File: src/rtl/scan_mux_pkg.sv
// Shared types and width helper for the scan_mux channel multiplexer.
package scan_mux_pkg;

    typedef enum logic [1:0] {
        ST_IDLE,
        ST_MANUAL,
        ST_SCAN
    } state_e;

    // Select/tag width; a 2-channel mux still needs one select bit.
    function automatic int sel_width(input int n);
        sel_width = (n <= 2) ? 1 : $clog2(n);
    endfunction

endpackage

File: src/rtl/scan_mux_next_ch.sv
// Wrap-around priority search over an enable mask: next enabled channel after cur_i,
// lowest enabled channel, and an any-enabled flag. Purely combinational.
module scan_mux_next_ch #(
    parameter int NCH  = 16,
    parameter int SELW = 4
) (
    input  logic [NCH-1:0]  mask_i,
    input  logic [SELW-1:0] cur_i,
    output logic [SELW-1:0] nxt_o,
    output logic [SELW-1:0] lowest_o,
    output logic            any_o
);

    logic found;
    int   idx;

    // Kept apart from the next-channel search: the parent feeds lowest_o back into cur_i.
    always_comb begin
        any_o = |mask_i;
    end

    always_comb begin
        lowest_o = '0;
        for (int i = NCH - 1; i >= 0; i--) begin
            if (mask_i[i]) lowest_o = SELW'(i);
        end
    end

    always_comb begin
        nxt_o = cur_i;
        found = 1'b0;
        idx   = 0;
        for (int k = 1; k <= NCH; k++) begin
            idx = int'(cur_i) + k;
            if (idx >= NCH) idx = idx - NCH;
            if (!found && mask_i[idx]) begin
                nxt_o = SELW'(idx);
                found = 1'b1;
            end
        end
    end

endmodule

File: src/rtl/scan_mux.sv
// Registered NCH:1 channel mux, manual or auto-scan, 1-cycle latency; output beat held while
// y_valid && !y_ready. SCAN_MUX_MASK_EN adds ch_mask to skip disabled channels during scan.
module scan_mux
    import scan_mux_pkg::*;
#(
    parameter int NCH  = 16,
    parameter int W    = 8,
    parameter int SELW = sel_width(NCH)
) (
    input  logic              clk,
    input  logic              rst_n,
    input  logic [NCH*W-1:0]  in,
    input  logic              en,
    input  logic              mode,
    input  logic [SELW-1:0]   sel,
`ifdef SCAN_MUX_MASK_EN
    input  logic [NCH-1:0]    ch_mask,
`endif
    output logic [W-1:0]      y_data,
    output logic [SELW-1:0]   y_sel,
    output logic              y_last,
    output logic              y_valid,
    input  logic              y_ready,
    output logic              sel_err
);

    state_e            state_q, state_d;
    logic [SELW-1:0]   ptr_q, ptr_d;
    logic [W-1:0]      y_data_q, y_data_d;
    logic [SELW-1:0]   y_sel_q, y_sel_d;
    logic              y_last_q, y_last_d;
    logic              y_valid_q, y_valid_d;
    logic              sel_err_q, sel_err_d;

    logic [NCH-1:0]    mask;
    logic [SELW-1:0]   cur, nxt, lowest;
    logic              any_en, entering, ld_ok;

`ifdef SCAN_MUX_MASK_EN
    assign mask = ch_mask;
`else
    assign mask = '1;
`endif

    // A fresh scan frame starts at the lowest enabled channel, not wherever ptr was left.
    assign entering = (state_q != ST_SCAN);
    assign cur      = entering ? lowest : ptr_q;
    assign ld_ok    = !y_valid_q || y_ready;

    scan_mux_next_ch #(
        .NCH  (NCH),
        .SELW (SELW)
    ) u_next_ch (
        .mask_i   (mask),
        .cur_i    (cur),
        .nxt_o    (nxt),
        .lowest_o (lowest),
        .any_o    (any_en)
    );

    always_comb begin
        state_d   = state_q;
        ptr_d     = ptr_q;
        y_data_d  = y_data_q;
        y_sel_d   = y_sel_q;
        y_last_d  = y_last_q;
        y_valid_d = y_valid_q;
        sel_err_d = 1'b0;
        if (ld_ok) begin
            if (!en)       state_d = ST_IDLE;
            else if (!mode) state_d = ST_MANUAL;
            else           state_d = ST_SCAN;
            y_valid_d = 1'b0;
            case (state_d)
                ST_MANUAL: begin
                    if (int'(sel) < NCH) begin
                        y_data_d  = in[int'(sel)*W +: W];
                        y_sel_d   = sel;
                        y_last_d  = 1'b0;
                        y_valid_d = 1'b1;
                    end else begin
                        sel_err_d = 1'b1;
                    end
                end
                ST_SCAN: begin
                    ptr_d = cur;
                    if (any_en) begin
                        y_data_d  = in[int'(cur)*W +: W];
                        y_sel_d   = cur;
                        // The search wrapping (or staying put) means cur is the highest enabled channel.
                        y_last_d  = (nxt <= cur);
                        y_valid_d = 1'b1;
                        ptr_d     = nxt;
                    end
                end
                default: ;
            endcase
        end
    end

    always_ff @(posedge clk) begin
        if (!rst_n) begin
            state_q   <= ST_IDLE;
            ptr_q     <= '0;
            y_data_q  <= '0;
            y_sel_q   <= '0;
            y_last_q  <= 1'b0;
            y_valid_q <= 1'b0;
            sel_err_q <= 1'b0;
        end else begin
            state_q   <= state_d;
            ptr_q     <= ptr_d;
            y_data_q  <= y_data_d;
            y_sel_q   <= y_sel_d;
            y_last_q  <= y_last_d;
            y_valid_q <= y_valid_d;
            sel_err_q <= sel_err_d;
        end
    end

    assign y_data  = y_data_q;
    assign y_sel   = y_sel_q;
    assign y_last  = y_last_q;
    assign y_valid = y_valid_q;
    assign sel_err = sel_err_q;

endmodule
File: config.mk
export PLATFORM = ihp-sg13g2
export DESIGN_NAME = scan_mux
export DESIGN_NICKNAME = d
export VERILOG_FILES = /design/src/rtl/scan_mux_pkg.sv /design/src/rtl/scan_mux_next_ch.sv /design/src/rtl/scan_mux.sv
export SDC_FILE = /design/constraint.sdc
export NUM_CORES = 1
export LEC_CHECK = 0
export BUFFER_PORTS_ARGS = -buffer_cell sg13g2_buf_2
export CAP_MARGIN = 30
export CORE_MARGIN = 24
export CORE_UTILIZATION = 54
export CTS_CLUSTER_DIAMETER = 40
export DETAILED_ROUTE_END_ITERATION = 8
export GPL_ROUTABILITY_DRIVEN = 1
export PLACE_DENSITY_LB_ADDON = 0.12
export SYNTH_ARGS = -nofsm -noshare
export SYNTH_HDL_FRONTEND = slang
export SYNTH_SLANG_ARGS = --single-unit
File: constraint.sdc
create_clock -name clk -period 1.4 [get_ports clk]
set_input_delay 0.14 -clock clk [delete_from_list [all_inputs] [get_ports clk]]
set_output_delay 0.14 -clock clk [all_outputs]
set_load 0.005 [all_outputs]
; ---- Yosys cells after proc, flatten, opt, wreduce, memory -nomap -nowiden
; Memories as Yosys holds them, arrays and structs flattened.
; Cells that the tools add are included.
[classes]
n_mux = 87
magnitude_cmp = 33
shift = 2
reduce_logical = 36
n_addsub = 32
eq_ne = 3
[ops]
columns = cell, count
row1 = 32-bit by 6-bit greater-or-equal comparator with 1-bit output (second input constant), 16
row2 = 32-bit by 6-bit less-than comparator with 1-bit output (second input constant), 16
row3 = 32-bit two-way mux, 16
row4 = 32-bit by 6-bit subtractor with 32-bit output (second input constant), 16
row5 = 128-bit by 8-bit indexed part select with 8-bit output, 2
row6 = 4-bit two-way mux, 17
row7 = 1-bit two-way mux, 48
row8 = 4-bit by 4-bit adder with 5-bit output (second input constant), 8
row9 = 4-bit by 3-bit adder with 5-bit output (second input constant), 4
row10 = 1-bit logical NOT, 16
row11 = 8-bit one-hot mux with 2 select lines, 1
row12 = 1-bit logical AND, 15
row13 = 4-bit by 2-bit adder with 5-bit output (second input constant), 2
row14 = 4-bit one-hot mux with 2 select lines, 1
row15 = 4-bit by 5-bit adder with 6-bit output (second input constant), 1
row16 = 2-bit two-way mux, 3
row17 = 4-bit by 1-bit adder with 5-bit output (second input constant), 1
row18 = 4-bit <= comparator, 1
row19 = 2-bit AND reduction, 2
row20 = 2-bit by 1-bit == test with 1-bit output (second input constant), 1
row21 = 2-bit == test (second input constant), 1
row22 = 2-bit inequality test (second input constant), 1
row23 = 1-bit one-hot mux with 2 select lines, 1
row24 = 2-bit nonzero test, 1
row25 = other kinds (2), 2
[totals]
out_inout_bits = 15
word_cells = 215
n_memories = 16
mem_bits_ro = 256
in_bits = 137
regBits = 20
[mem_list]
columns = name, depth, word_bits, rd, rd_clocked_by_memory_dff, write_ports, line_no
row1 = (name not given), 16, 1, 1, 0, 0, scan_mux_next_ch.sv:36  ; if (!found && mask_i[idx]) begin
row2 = (name not given), 16, 1, 1, 0, 0, scan_mux_next_ch.sv:36
row3 = (name not given), 16, 1, 1, 0, 0, scan_mux_next_ch.sv:36
row4 = (name not given), 16, 1, 1, 0, 0, scan_mux_next_ch.sv:36
row5 = (name not given), 16, 1, 1, 0, 0, scan_mux_next_ch.sv:36
row6 = (name not given), 16, 1, 1, 0, 0, scan_mux_next_ch.sv:36
row7 = +10 memories, n/a, n/a, n/a, n/a, n/a, n/a

; ---- Depth between registers and ports, before layout
; Gate-level depths: netlist of run 1.
[depth]
depth_word = 56
ltp_mapped = 9
mapped_depth_nobuf = 6

; ---- Cells and area by module
; A second synthesis of run 1 with hierarchy kept.
[hier_totals]
cells_unflattened = 867
hier_area_um2 = 11206.4
[by_module_without_submodules]
columns = module, n_inst, area_per_inst_um2, cells_each, seq_area_each_um2
row1 = scan_mux, 1, 7084.7, 520, 979.8
row2 = scan_mux_next_ch, 1, 4121.7, 347, 0.0

; ---- Least setup slack after synthesis of run 1
; No wires, ideal clock.
[synth_timing]
path_type = reg2reg
start = reg state_q[1]
end = reg y_data_q[0], in the netlist y_data[0]
setup_ns = 0.122
arrival_time_ns = 0.976
path_stages_with_launch = 9
required_ns = 1.278
synth_period_minus_slack_ns = 1.098
n_path_buf = 2
path_slack_ns = 0.302
path_cell_list = dfrbpq_1 -> nor2b_2 -> buf_8 -> buf_16 -> nand3_1 -> a22oi_1 -> o21ai_1 -> or4_1 -> a21oi_2
[synth_between]
elab_chain_len = 4
[synth_rtl]
columns = element, line_no
row1 = "start, declared", scan_mux.sv:27  ; state_e state_q, state_d;
row2 = "start signal, assigned", scan_mux.sv:111  ; state_q <= state_d;
row3 = 2-bit inequality test, scan_mux.sv:46  ; assign entering = (state_q != ST_SCAN);
row4 = 4-bit two-way mux, scan_mux.sv:47  ; assign cur = entering ? lowest : ptr_q;
row5 = 128-bit by 8-bit indexed part select with 8-bit output, scan_mux.sv:88  ; y_data_d = in[int'(cur)*W +: W];
row6 = 8-bit one-hot mux with 2 select lines, scan_mux.sv:74  ; case (state_d)
row7 = "end signal, assigned", scan_mux.sv:113  ; y_data_q <= y_data_d;
row8 = "end, declared", scan_mux.sv:29  ; logic [W-1:0] y_data_q, y_data_d;
; Every way passes these cells.
; A chain may end at the register's enable or synchronous reset.

; ---- Worst setup path after layout of run 1
; Ends and elaborated chain as after synthesis.

==> results of run 1 <==
power by group through the flow:
| stage | Clock [W] | Combinational [W] | Sequential, W |
|---|---|---|---|
| after detailed placement | 0 | 0.000742 | 0.000836 |
| final | 0.000270 | 0.000765 | 0.000827 |
| after floorplan | 0 | 0.000501 | 0.000832 |
| after CTS | 0.000275 | 0.000745 | 0.000826 |
| after global routing | 0.000297 | 0.000829 | 0.000829 |
| after global placement | 0 | 0.000730 | 0.000835 |
metal layers:
metal	routed length (µm)	GRT usage
Metal3	9220	0.165
Metal4	1300	0.00455
Metal2	10400	0.268
Metal5	14	0
repair_timing:
item                                    CTS  global route
endpoints found under the setup margin    0             6
setup buffers                             0             4
resized for setup                         0             8
worst max-delay path by stage:
stage | start | to | slack [ns] | cells after the start
2_1_floorplan | state_q[1] | y_data[0] | 0.30 | 8
3_3_place_gp | state_q[1] | y_data[7] | 0.15 | 8
3_5_place_dp | state_q[1] | y_data[4] | 0.04 | 8
4_1_cts | state_q[1] | y_data[4] | 0.02 | 8
5_1_grt | state_q[1] | y_data[0] | -0.006 | 8
6_report | state_q[1] | y_data[0] | 0.02 | 8
cell families (layout without fill, tap and decap cells):
| logic type | after synthesis | in the layout | share of synthesized area |
|---|---|---|---|
| AND/OR/NAND/NOR | 174 | 174 | 0.235 |
| other | 2 | 21 | 0.00219 |
| flip-flops | 20 | 20 | 0.148 |
| AO/OA/AOI/OAI | 156 | 156 | 0.243 |
| multiplexers | 53 | 53 | 0.233 |
| buffers and inverters | 63 | 250 | 0.139 |
cell type report:
type,instances,area share
Tie cell,21,0.0188
Timing Repair Buffer,235,0.263
Sequential cell,20,0.121
Clock buffer,5,0.00897
Multi-Input combinational cell,383,0.581
Inverter,10,0.00717
cells in the final DEF, fill, tap and decap left out, types with 2 or more instances in the layout:
| cell | instances |
|---|---|
| sg13g2_mux4_1 | 29 |
| sg13g2_nor3_1 | 18 |
| sg13g2_nor2_1 | 28 |
| sg13g2_a221oi_1 | 24 |
| sg13g2_or2_1 | 12 |
| sg13g2_dfrbpq_1 | 19 |
| sg13g2_a21oi_2 | 2 |
| sg13g2_inv_1 | 8 |
| sg13g2_nand3_1 | 13 |
| sg13g2_nor2b_1 | 17 |
| sg13g2_a22oi_1 | 23 |
| sg13g2_a21oi_1 | 47 |
| sg13g2_inv_2 | 2 |
| sg13g2_buf_1 | 63 |
| sg13g2_nor2_2 | 2 |
| sg13g2_or4_1 | 4 |
| sg13g2_nand3b_1 | 5 |
| sg13g2_o21ai_1 | 57 |
| sg13g2_nand2b_1 | 22 |
| sg13g2_and2_1 | 24 |
| sg13g2_a21o_1 | 3 |
| sg13g2_nor4_1 | 3 |
| sg13g2_buf_4 | 6 |
| sg13g2_mux2_1 | 24 |
| sg13g2_nand2_1 | 23 |
| sg13g2_buf_2 | 164 |
| sg13g2_buf_8 | 7 |
| sg13g2_tiehi | 20 |
per-stage QoR:
stage | setup slack, ns | total power [W] | hold WS [ns] | utilization
finish | 0.0223 | 0.00186 | 0.170 | 0.693
global route | -0.00615 | 0.00195 | 0.170 | 0.693
CTS | 0.0209 | 0.00185 | 0.163 | 0.687
detailed placement | 0.0369 | 0.00158 | 0.303 | 0.681
global placement | 0.152 | 0.00156 | 0.290 | 0.681
floorplan | 0.302 | 0.00133 | 0.274 | -
worst max-delay path: cells and delay by family (launching register included):
family | cells | cell delay, ns
AOI/OAI and AO/OA | 2 | 0.20
DFF | 1 | 0.21
buffers and inverters | 2 | 0.22
and+or+nand+nor | 4 | 0.62
flip-flops by register name, indices dropped and copies added (netlist names):
name and cells:
y_data 8, ptr_q 4, y_sel 4, state_q 2, y_last 1, y_valid 1
==> results.txt, run 1 <==
Of the total power, the clock network draws 0.145. The number of library cell types mapped by synthesis came out at 33. Once placement completed, the tool counted placed cells totaling 665. The clock transition time at the flip-flop clock pins of the worst setup and hold paths came out at 0.04 ns. The total die area is 0.0252 mm². The initial core utilization is 0.566. The achievable frequency came out at 726 MHz. STA classifies the critical path startpoint as a register. For this design the static power due to leakage is 265 nW.

The count of routing violations after the opening detailed-route iteration came out at 447. For this design the total switching power over the nets is 0.000513 W. No sink is reached through more buffers than the 2 on the longest clock path. TritonCTS built the clock tree. For this design, the sink count on the clock tree is 20. The I/O pin total came out at 152. Setup slack on the worst reg-to-reg path comes out at 0.02 ns. In the final layout, the share of cells above drive strength 1 is 0.277. The pin count of the biggest net entering global routing is 9. The count of final max-slew check failures came to 0. CTS placed an instance of sg13g2_buf_4 at the clock tree root. The flow ran to the end, and the final reports show no timing, DRC or antenna violations. The most common cell in the synthesized netlist is sg13g2_o21ai_1. For the worst setup path, the data required time is 1.46 ns. The switching part of the total is 0.275.

In the post-synthesis netlist, the biggest area contributors are sg13g2_mux4_1 (17%), sg13g2_dfrbpq_1 (15%), sg13g2_buf_8 (7.8%), sg13g2_o21ai_1 (7.8%), sg13g2_mux2_1 (6.6%). The post-cts hold buffer count came out at 0. The number of global-route vias before repair is 4,483. Excluding fillers, the count of instances in the completed layout stands at 674. In this run the cell area measured after placement is 0.00795 mm². Max-cap violations in this run came to 0. The post-synthesis sequential area ratio came out at 0.148.

0 antenna diodes ended up in the layout. The number of detailed-routing iterations run before antenna repair came out at 5. The power share of the sequential group is 0.444. The max-fanout violation count is 0. The clock period could shrink to 1.38 ns. Internal power comes to 0.00135 W. The area fraction of the dominant cell type after synthesis is 0.167. The congestion estimate from routability-driven global placement came to 0.583. The horizontal die dimension came out at 159 µm. In the final layout, flip-flops and latches occupy 982 µm². The min-delay analysis places its worst path in the category in -> reg. In this run the most critical hold path is launched from rst_n. The cell accounting for the most synthesized area is sg13g2_mux4_1. The slowest cell on the critical path is sg13g2_nor2b_2. The power per standard cell area came out at 230 mW/mm².

The total vias in the final route came out at 4,474. The clock network latency to the later pin of the worst-skew pair is 0.19 ns. The final non-filler cell area came out at 0.00809 mm². The post-detailed-route DRC marker count is 0.

For hold timing, the worst endpoint is y_valid. The post-detailed-route wirelength per cell is 31.0 µm. The floorplan has 28 rows.

The final clock period utilization by the worst path came out at 0.984. The global-route total usage across every layer is 0.106. The first-pass GRT wire length came out at 31.3 mm.

The combinational power share is 0.411. The layout net count came out at 813. The post-detailed-placement half-perimeter wirelength came out at 17.6 mm. In the synthesized netlist the dominant register cell turns out to be sg13g2_dfrbpq_1. The critical path goes through nor2b_2 > buf_8 > buf_1 > nand3_1 > a21oi_1 > nor3_1 > or4_1 > a21oi_2. After detailed routing, the total wire length is 20.9 mm. In this run the critical register-to-register path is launched from state_q[1].

The post-synthesis cell count came out at 468. The clock buffer count from CTS came out at 5. For this run, the slowest stage of the critical path takes 0.23 ns. A synthesized cell averages 14.1 µm². Of all nets on the critical path, the largest fanout is 6. The critical path is of the reg -> reg type. The vertical extent of the die came out at 159 µm.

The area of the mapped netlist is 0.00662 mm². For this run, the number of Yosys warnings is 1. The remaining number of nets flagged by the antenna check after routing came out at 0. The max-slew headroom at the worst pin came out at 0.873.

The depth of the worst register-to-register path came out at 8. The global route total overflow is 0. The final-report hold violation count came to 0. Using the TritonRoute via totals, the vias-per-cell ratio works out to 6.64. The number of tap cells added at floorplan came out at 0. STA classifies the critical path endpoint as a register. For the final routed database, the setup TNS stands at 0 ns.

By count the netlist is led by sg13g2_o21ai_1 (57), sg13g2_a21oi_1 (47), sg13g2_mux4_1 (29). The initial antenna violation count is 0. The H-tree depth reported by CTS is 2. The worst ir drop on vdd came out at 2.53 mV. The multi-input combinational cells in the finished layout cover a total of 0.00470 mm².

The worst clock skew is 0.0106 ns. The worst hold path depth came out at 3. Setup violations remaining at the end of the flow were counted as 0.

The number of filler instances in the final layout is 650. Relative to the synthesized area, the layout overhead comes to 22.3%. In this run the critical register-to-register path is captured at y_data[0]. The port buffer count is 150.

The slew at the pin closest to its max-slew limit came out at 0.318 ns. The synthesized design contains 20 register bits. The floorplan step defined a core boundary enclosing 0.0117 mm². Data on the critical path arrives at its endpoint at 1.44 ns.
No activity file was read; power rests on OpenSTA's default activity.
==> inputs of run 2 (changes only) <==
--- a/config.mk
+++ b/config.mk
@@ -5,10 +5,11 @@
 export SDC_FILE = /design/constraint.sdc
 export NUM_CORES = 1
 export LEC_CHECK = 0
+export ABC_AREA = 1
 export BUFFER_PORTS_ARGS = -buffer_cell sg13g2_buf_2
 export CAP_MARGIN = 30
 export CORE_MARGIN = 24
-export CORE_UTILIZATION = 54
+export CORE_UTILIZATION = 53
 export CTS_CLUSTER_DIAMETER = 40
 export DETAILED_ROUTE_END_ITERATION = 8
 export GPL_ROUTABILITY_DRIVEN = 1
==> run 2 against run 1 <==
Net effect: via count rose by 22%; global-route usage rose by 1.6 points; clock-buffer cell count is the same; sequential power up 1%; fmax increased by 1.8%; clock skew decreased by 0.0011 ns; cell count up 31%; power fell by 4.4%; critical path depth increased by 5.
==> results.txt, run 2 <==
The run finished with clean final reports. The post-detailed-route wirelength per cell is 26.0 µm. Measured on the finished design, the core utilization comes to 0.735. The cell row count came out at 28. The first global-routing pass estimated 34.1 mm of wire. The category of the most critical setup path is reg -> reg. The start point of the critical path is state_q[1]. Counting the buffers created by CTS gives 5.

In the synthesized netlist the dominant register cell turns out to be sg13g2_dfrbpq_1. The number of global-route vias before repair came out at 5,117. The peak fanout along the critical path is 8. The library cells used most frequently in the layout, excluding fill and tap cells, are sg13g2_buf_2 (173), sg13g2_nand2_1 (116), sg13g2_nand3_1 (105). Of the total power, the share spent switching nets is 0.299. The clock passes through at most 2 buffers. The library cell used most frequently in the layout, excluding fill and tap cells, is sg13g2_buf_2. The worst hold margin came out at 0.156 ns.

The number of antenna diodes came out at 0. Sorting the synthesized cells by how often they occur yields sg13g2_nand2_1 (120), sg13g2_nand3_1 (105), sg13g2_a21oi_1 (89). The final non-filler cell area came out at 0.00848 mm². The layout net count is 1,025. The max-slew headroom at the worst pin came out at 0.829. The flip-flop count of the largest register, all copies and words added is 8. Summing over every cut layer, the via total after detailed routing is 5,452. The register-to-register setup slack is 0.05 ns. The combinational power share came out at 0.372. The number of filler instances in the final layout came out at 658. By area the synthesized netlist is led by sg13g2_dfrbpq_1 (15%), sg13g2_nand3_1 (15%), sg13g2_nand2_1 (14%), sg13g2_a21oi_1 (13%), sg13g2_o21ai_1 (11%).

The clock network latency to the later pin of the worst-skew pair came out at 0.20 ns. The count of final max-slew check failures was 0. The flow inserted 0 tap cells. The layout overhead on the synthesized area is 33.6%. After layout, the minimum clock period comes to 1.35 ns. Summing all multi-input logic gate instances after layout gives 0.00446 mm². The port buffer count came out at 150. For this block, the routed nets add up to 23.0 mm of wire.

In this run the mean area of a mapped cell was 9.61 µm². The kind of launch point of the worst setup path is a register. The area fraction of the dominant cell type after synthesis came out at 0.155. The post-synthesis sequential area ratio came out at 0.155. The class of the worst hold path is in -> reg.

The most critical setup path has its endpoint at y_data[7]. Derived from the worst setup path, the maximum achievable clock frequency is 739 MHz. sg13g2_dfrbpq_1 takes more of the synthesized area than any other cell. The worst slack at placement came out at 0.0337 ns. TritonCTS built the clock tree. The initial antenna violation count is 0. The depth of the worst register-to-register path came out at 13. The worst register-to-register path ends at y_data[7]. The share of layout cells above drive strength 1 came out at 0.251.

The final clock period utilization by the worst path is 0.967. The H-tree depth reported by CTS is 2. The number of warnings issued by yosys came out at 1. The I/O pin total came out at 152.

The internal power summed over all cells came out at 0.00125 W. The post-detailed-route DRC marker count is 0. sg13g2_nand2_1 is the most common cell in the netlist.

The clock transition time at the flip-flop clock pins of the worst setup and hold paths is 0.05 ns. VDD sags by at most 2.96 mV. The wire-length estimate of the detail-placed layout is 19.1 mm. The power per standard cell area is 210 mW/mm². At the pin with the least slew margin, the transition time is 0.428 ns. The area taken by flip-flops and latches came out at 985 µm². The total die area is 0.0248 mm².

The count of routing violations after the opening detailed-route iteration came out at 694. Setup violations remaining at the end of the flow were counted as 0. The final worst-path setup slack is 0.0461 ns. The worst hold path passes through 3 cells. For this configuration, the core starts out at a cell density of 0.550. Max-cap violations in this run came to 0.

The max-fanout violation count is 0. The vertical extent of the die came out at 157 µm. In this run the critical register-to-register path is launched from state_q[1]. The tree built by TritonCTS fans out to 20 sinks. Of the total power, the clock network draws 0.158. Setup repair after global routing could not meet its margin everywhere. The cell leakage power is 231 nW. The per-cell via count in the routed design is 6.15. The power share of the sequential group is 0.470. The final-report hold violation count is 0.

Data on the critical path arrives at its endpoint at 1.43 ns. The worst setup path is captured at a register. The number of detailed-routing iterations run before antenna repair came out at 5.

Synthesis handed over a netlist of 660 instances. After synthesis the cells add up to 0.00634 mm². The area inside the core boundary came out at 0.0115 mm². The post-cts hold buffer count is 0. The horizontal die dimension is 157 µm. At the end of routability-driven placement, the weighted congestion stood at 0.567. The detail route stage leaves a number of antenna-violating nets equal to 0. The number of library cell types mapped by synthesis is 26. The worst clock skew is 0.00947 ns. The global-route total usage across every layer is 0.122. The net switching power came out at 0.000533 W. The overall power came out at 0.00178 W. Counting flops and latches in the post-synthesis netlist gives 20.

The global route total overflow came out at 0. The cell area reported after detailed placement is 0.00816 mm². CTS placed an instance of sg13g2_buf_4 at the clock tree root. Entering global routing, the biggest net connects 9 pins. STA puts the critical path data required time at 1.47 ns.
[run 2: worst min-delay path by stage]
stage                          start          to  slack (ns)
final                             en     y_valid        0.16
after global routing              en     y_valid        0.15
after CTS                         en     y_valid        0.15
after detailed placement      y_last      y_last        0.31
after global placement    state_q[1]  state_q[1]        0.31
after floorplan                rst_n    y_sel[0]        0.23
[run 2: power groups by stage]
stage | clock [W] | sequential (W) | combinational [W]
6_report | 0.000281 | 0.000837 | 0.000662
5_1_grt | 0.000309 | 0.000839 | 0.000726
4_1_cts | 0.000284 | 0.000835 | 0.000635
3_5_place_dp | 0 | 0.000844 | 0.000632
3_3_place_gp | 0 | 0.000843 | 0.000614
2_1_floorplan | 0 | 0.000838 | 0.000338
[run 2: area by class of cell]
cell class	count	area share
multi-input cells	507	0.526
repair buffers	251	0.276
inverters	82	0.0557
flip-flops and latches	20	0.116
clock buffers	5	0.00856
tie cells	21	0.0180
[run 2: kinds of logic after synthesis]
family                 share of synthesized area
other                                    0.00229
flip-flops                                 0.155
multiplexers                             0.00286
AO/OA/AOI/OAI                              0.256
buffers and inverters                      0.145
AND/OR/NAND/NOR                            0.439
[run 2: what timing repair did]
action | 4_1_cts | 5_1_grt
setup endpoints to repair | 0 | 8
setup buffers | 0 | 16
resized for setup | 0 | 34
[run 2: routing by layer]
metal   vias up  routed length, µm  track usage
Metal2     2428              11300        0.315
Metal3      382               9670        0.183
Metal4        8               1980      0.00616
Metal5        -                 25            0
Metal1     2634                  -            -
[run 2: worst max-delay path: stages (launching register included)]
cell and delay, ns:
sg13g2_dfrbpq_2 0.20, sg13g2_inv_4 0.03, sg13g2_nor2_2 0.15, sg13g2_nand2_2 0.11, sg13g2_nor2_2 0.15, sg13g2_buf_8 0.13, sg13g2_inv_8 0.03, sg13g2_nor2b_2 0.04
sg13g2_nor2_1 0.04, sg13g2_nand2_1 0.04, sg13g2_nand2_1 0.07, sg13g2_nand2_1 0.07, sg13g2_nand3_1 0.09, sg13g2_a21oi_1 0.07
[run 2: through the flow]
stage / setup TNS [ns] / instances
final: 0 / 886
after global routing: -0.0749 / 886
after CTS: 0 / 871
after detailed placement: 0 / 866
after global placement: 0 / 866
after floorplan: 0 / 679
==> inputs of run 3 (changes only) <==
--- a/config.mk
+++ b/config.mk
@@ -9,7 +9,7 @@
 export BUFFER_PORTS_ARGS = -buffer_cell sg13g2_buf_2
 export CAP_MARGIN = 30
 export CORE_MARGIN = 24
-export CORE_UTILIZATION = 53
+export CORE_UTILIZATION = 29
 export CTS_CLUSTER_DIAMETER = 40
 export DETAILED_ROUTE_END_ITERATION = 8
 export GPL_ROUTABILITY_DRIVEN = 1
==> run 3 against run 2 <==
Net effect: sequential power is essentially flat; global-route usage shrank 3.6 points; clock power grew 49%; routed wire length grew 10%; fmax grew 3.6%; non-clock buffer count shrank 6; clock-buffer cell count is the same; largest cell class unchanged.
==> results.txt, run 3 (synthesis gave the netlist of run 2 again) <==
The global route total overflow came out at 0. The root buffer cell chosen for the clock tree is sg13g2_buf_8. The first-pass GRT wire length came out at 37.4 mm. The clock network latency to the later pin of the worst-skew pair came out at 0.14 ns.

Of the total power, the share spent switching nets is 0.281. For this design the ratio of total power to cell area is 227 mW/mm². The total die area is 0.0384 mm². The most common cell after layout, fill and taps aside is sg13g2_buf_2. The completed layout was analyzed and its total power is 0.00192 W.

The post-detailed-route wirelength per cell came out at 28.8 µm. The shortest period the worst path allows is 1.31 ns. The layout net count is 1,019. The worst clock skew came out at 0.00327 ns. The number of antenna diodes came out at 0.

The share of layout cells above drive strength 1 came out at 0.240. The worst register-to-register path has a depth of 12. The combinational power share is 0.344.

The max-fanout violation count came out at 0. Setup repair after global routing could not meet its margin everywhere. The run finished with clean final reports. The vertical extent of the die is 196 µm. The per-cell via count in the routed design is 5.86. In the finished design, the share of the clock period the worst path needs comes to 0.933. Entering global routing, the biggest net connects 9 pins. The kind of launch point of the worst setup path is a register. In this run the remaining antenna-violating nets after routing total 0. The number of tap cells added at floorplan is 0. The count of routing violations after the opening detailed-route iteration is 398.

The worst-case clock buffer depth came out at 2. The slew at the pin closest to its max-slew limit came out at 0.512 ns. Pin placement for this block handled 152 I/O pins. The floorplan has 38 rows. The final setup violation count came out at 0.

The clock transition time at the flip-flop clock pins of the worst setup and hold paths came out at 0.03 ns. The count of clock tree sinks came out at 20. The max-slew headroom at the worst pin came out at 0.796.

The final-report hold violation count came out at 0. The number of detailed-routing iterations run before antenna repair is 5. The initial antenna violation count is 0.

Based on the critical path, the design can be clocked at up to 765 MHz. The worst endpoint data arrival time is 1.33 ns. The area inside the core boundary came out at 0.0212 mm². The total wire length is 25.4 mm.

The H-tree depth reported by CTS is 2. The cell leakage power is 826 nW. In the global route stage, overall resource usage came out at 0.0859. The worst hold margin came out at 0.206 ns. The port buffer count is 150.

The worst hold path passes through 3 cells. The power share of the sequential group is 0.438. The global placement routability congestion came out at 0.568. The critical path in this run is classified as reg -> reg. The register with the most flip-flops in the layout has 8 of them. The post-cts hold buffer count came out at 0. The initial core utilization came out at 0.299. The horizontal die dimension came out at 196 µm. The proportion of power drawn by the clock network is 0.218.

The post-detailed-route DRC marker count is 0. The post-detailed-placement half-perimeter wirelength is 22.0 mm. The endpoint kind of the worst setup timing path is a register.

The number of global-route vias before repair is 5,189. The internal portion of the total power is 0.00138 W. Leaving out fill and tap cells, the most frequent cells in the layout are sg13g2_buf_2 (167), sg13g2_nand2_1 (119), sg13g2_nand3_1 (105). The worst ir drop on vdd is 12.2 mV. Max-cap violations in this run came to 0. In this run the power spent charging and discharging nets is 0.000539 W. The required time of the critical path is 1.42 ns. TritonCTS built the clock tree.

In this run the worst hold path is classified as in -> reg. Buffers inserted during clock tree synthesis total 5. The layout overhead on the synthesized area is 33.3%. The count of final max-slew check failures is 0.

The peak fanout along the critical path is 7. The total vias in the final route is 5,157.
-- run 3: metrics by stage --
step	area (µm²)	util	cells	worst slack, ns	TNS, ns
after global routing	8450	0.398	880	-0.0175	-0.0265
after floorplan	6480	-	679	0.281	0
after detailed placement	8230	0.388	870	-0.0217	-0.0217
final	8450	0.398	880	0.0932	0
after global placement	8230	0.388	870	0.0106	0
after CTS	8350	0.393	875	0.0141	0
-- run 3: area by class of cell --
class                           instances  area (µm²)
Fill cell                            1495       12800
Multi-Input combinational cell        507        4430
Timing Repair Buffer                  245        2300
Sequential cell                        20         982
Inverter                               82         464
Tie cell                               21         152
Clock buffer                            5         118
-- run 3: final timing paths --
| kind | from | endpoint | slack [ns] |
|---|---|---|---|
| worst max-delay path | state_q[1] | y_data[4] | 0.09 |
| worst min-delay path | en | y_valid | 0.21 |
| worst max register to register | state_q[1] | y_data[4] | 0.09 |
| worst min register to register | y_last | y_last | 0.31 |
-- run 3: power by group through the flow --
stage | Combinational [W] | Clock [W] | Sequential, W
after floorplan | 0.000338 | 0 | 0.000838
after global placement | 0.000648 | 0 | 0.000846
after detailed placement | 0.000650 | 0 | 0.000846
after CTS | 0.000653 | 0.000433 | 0.000840
after global routing | 0.000734 | 0.000458 | 0.000843
final | 0.000660 | 0.000418 | 0.000840
-- run 3: repair_timing --
action | in CTS | in global routing
endpoints found under the setup margin | 4 | 8
setup buffers | 0 | 5
gates resized for setup | 2 | 14
pin swaps | 1 | 4
-- run 3: worst max-delay path, stage by stage, from the launching register on --
cell	delay, ns
sg13g2_dfrbpq_1	0.19
sg13g2_inv_2	0.04
sg13g2_nor2_2	0.10
sg13g2_buf_2	0.12
sg13g2_nand2_2	0.09
sg13g2_buf_8	0.11
sg13g2_buf_4	0.10
sg13g2_buf_2	0.10
sg13g2_a21oi_1	0.07
sg13g2_nand3_1	0.08
sg13g2_nand3_1	0.05
sg13g2_nor2b_1	0.10
sg13g2_nor2_1	0.03
-- run 3: layer usage --
layer,wire length [µm],global-route usage,up-vias
Metal3,11500,0.138,175
Metal5,60,0,-
Metal2,12900,0.214,2337
Metal1,-,-,2635
Metal4,905,0.000115,10
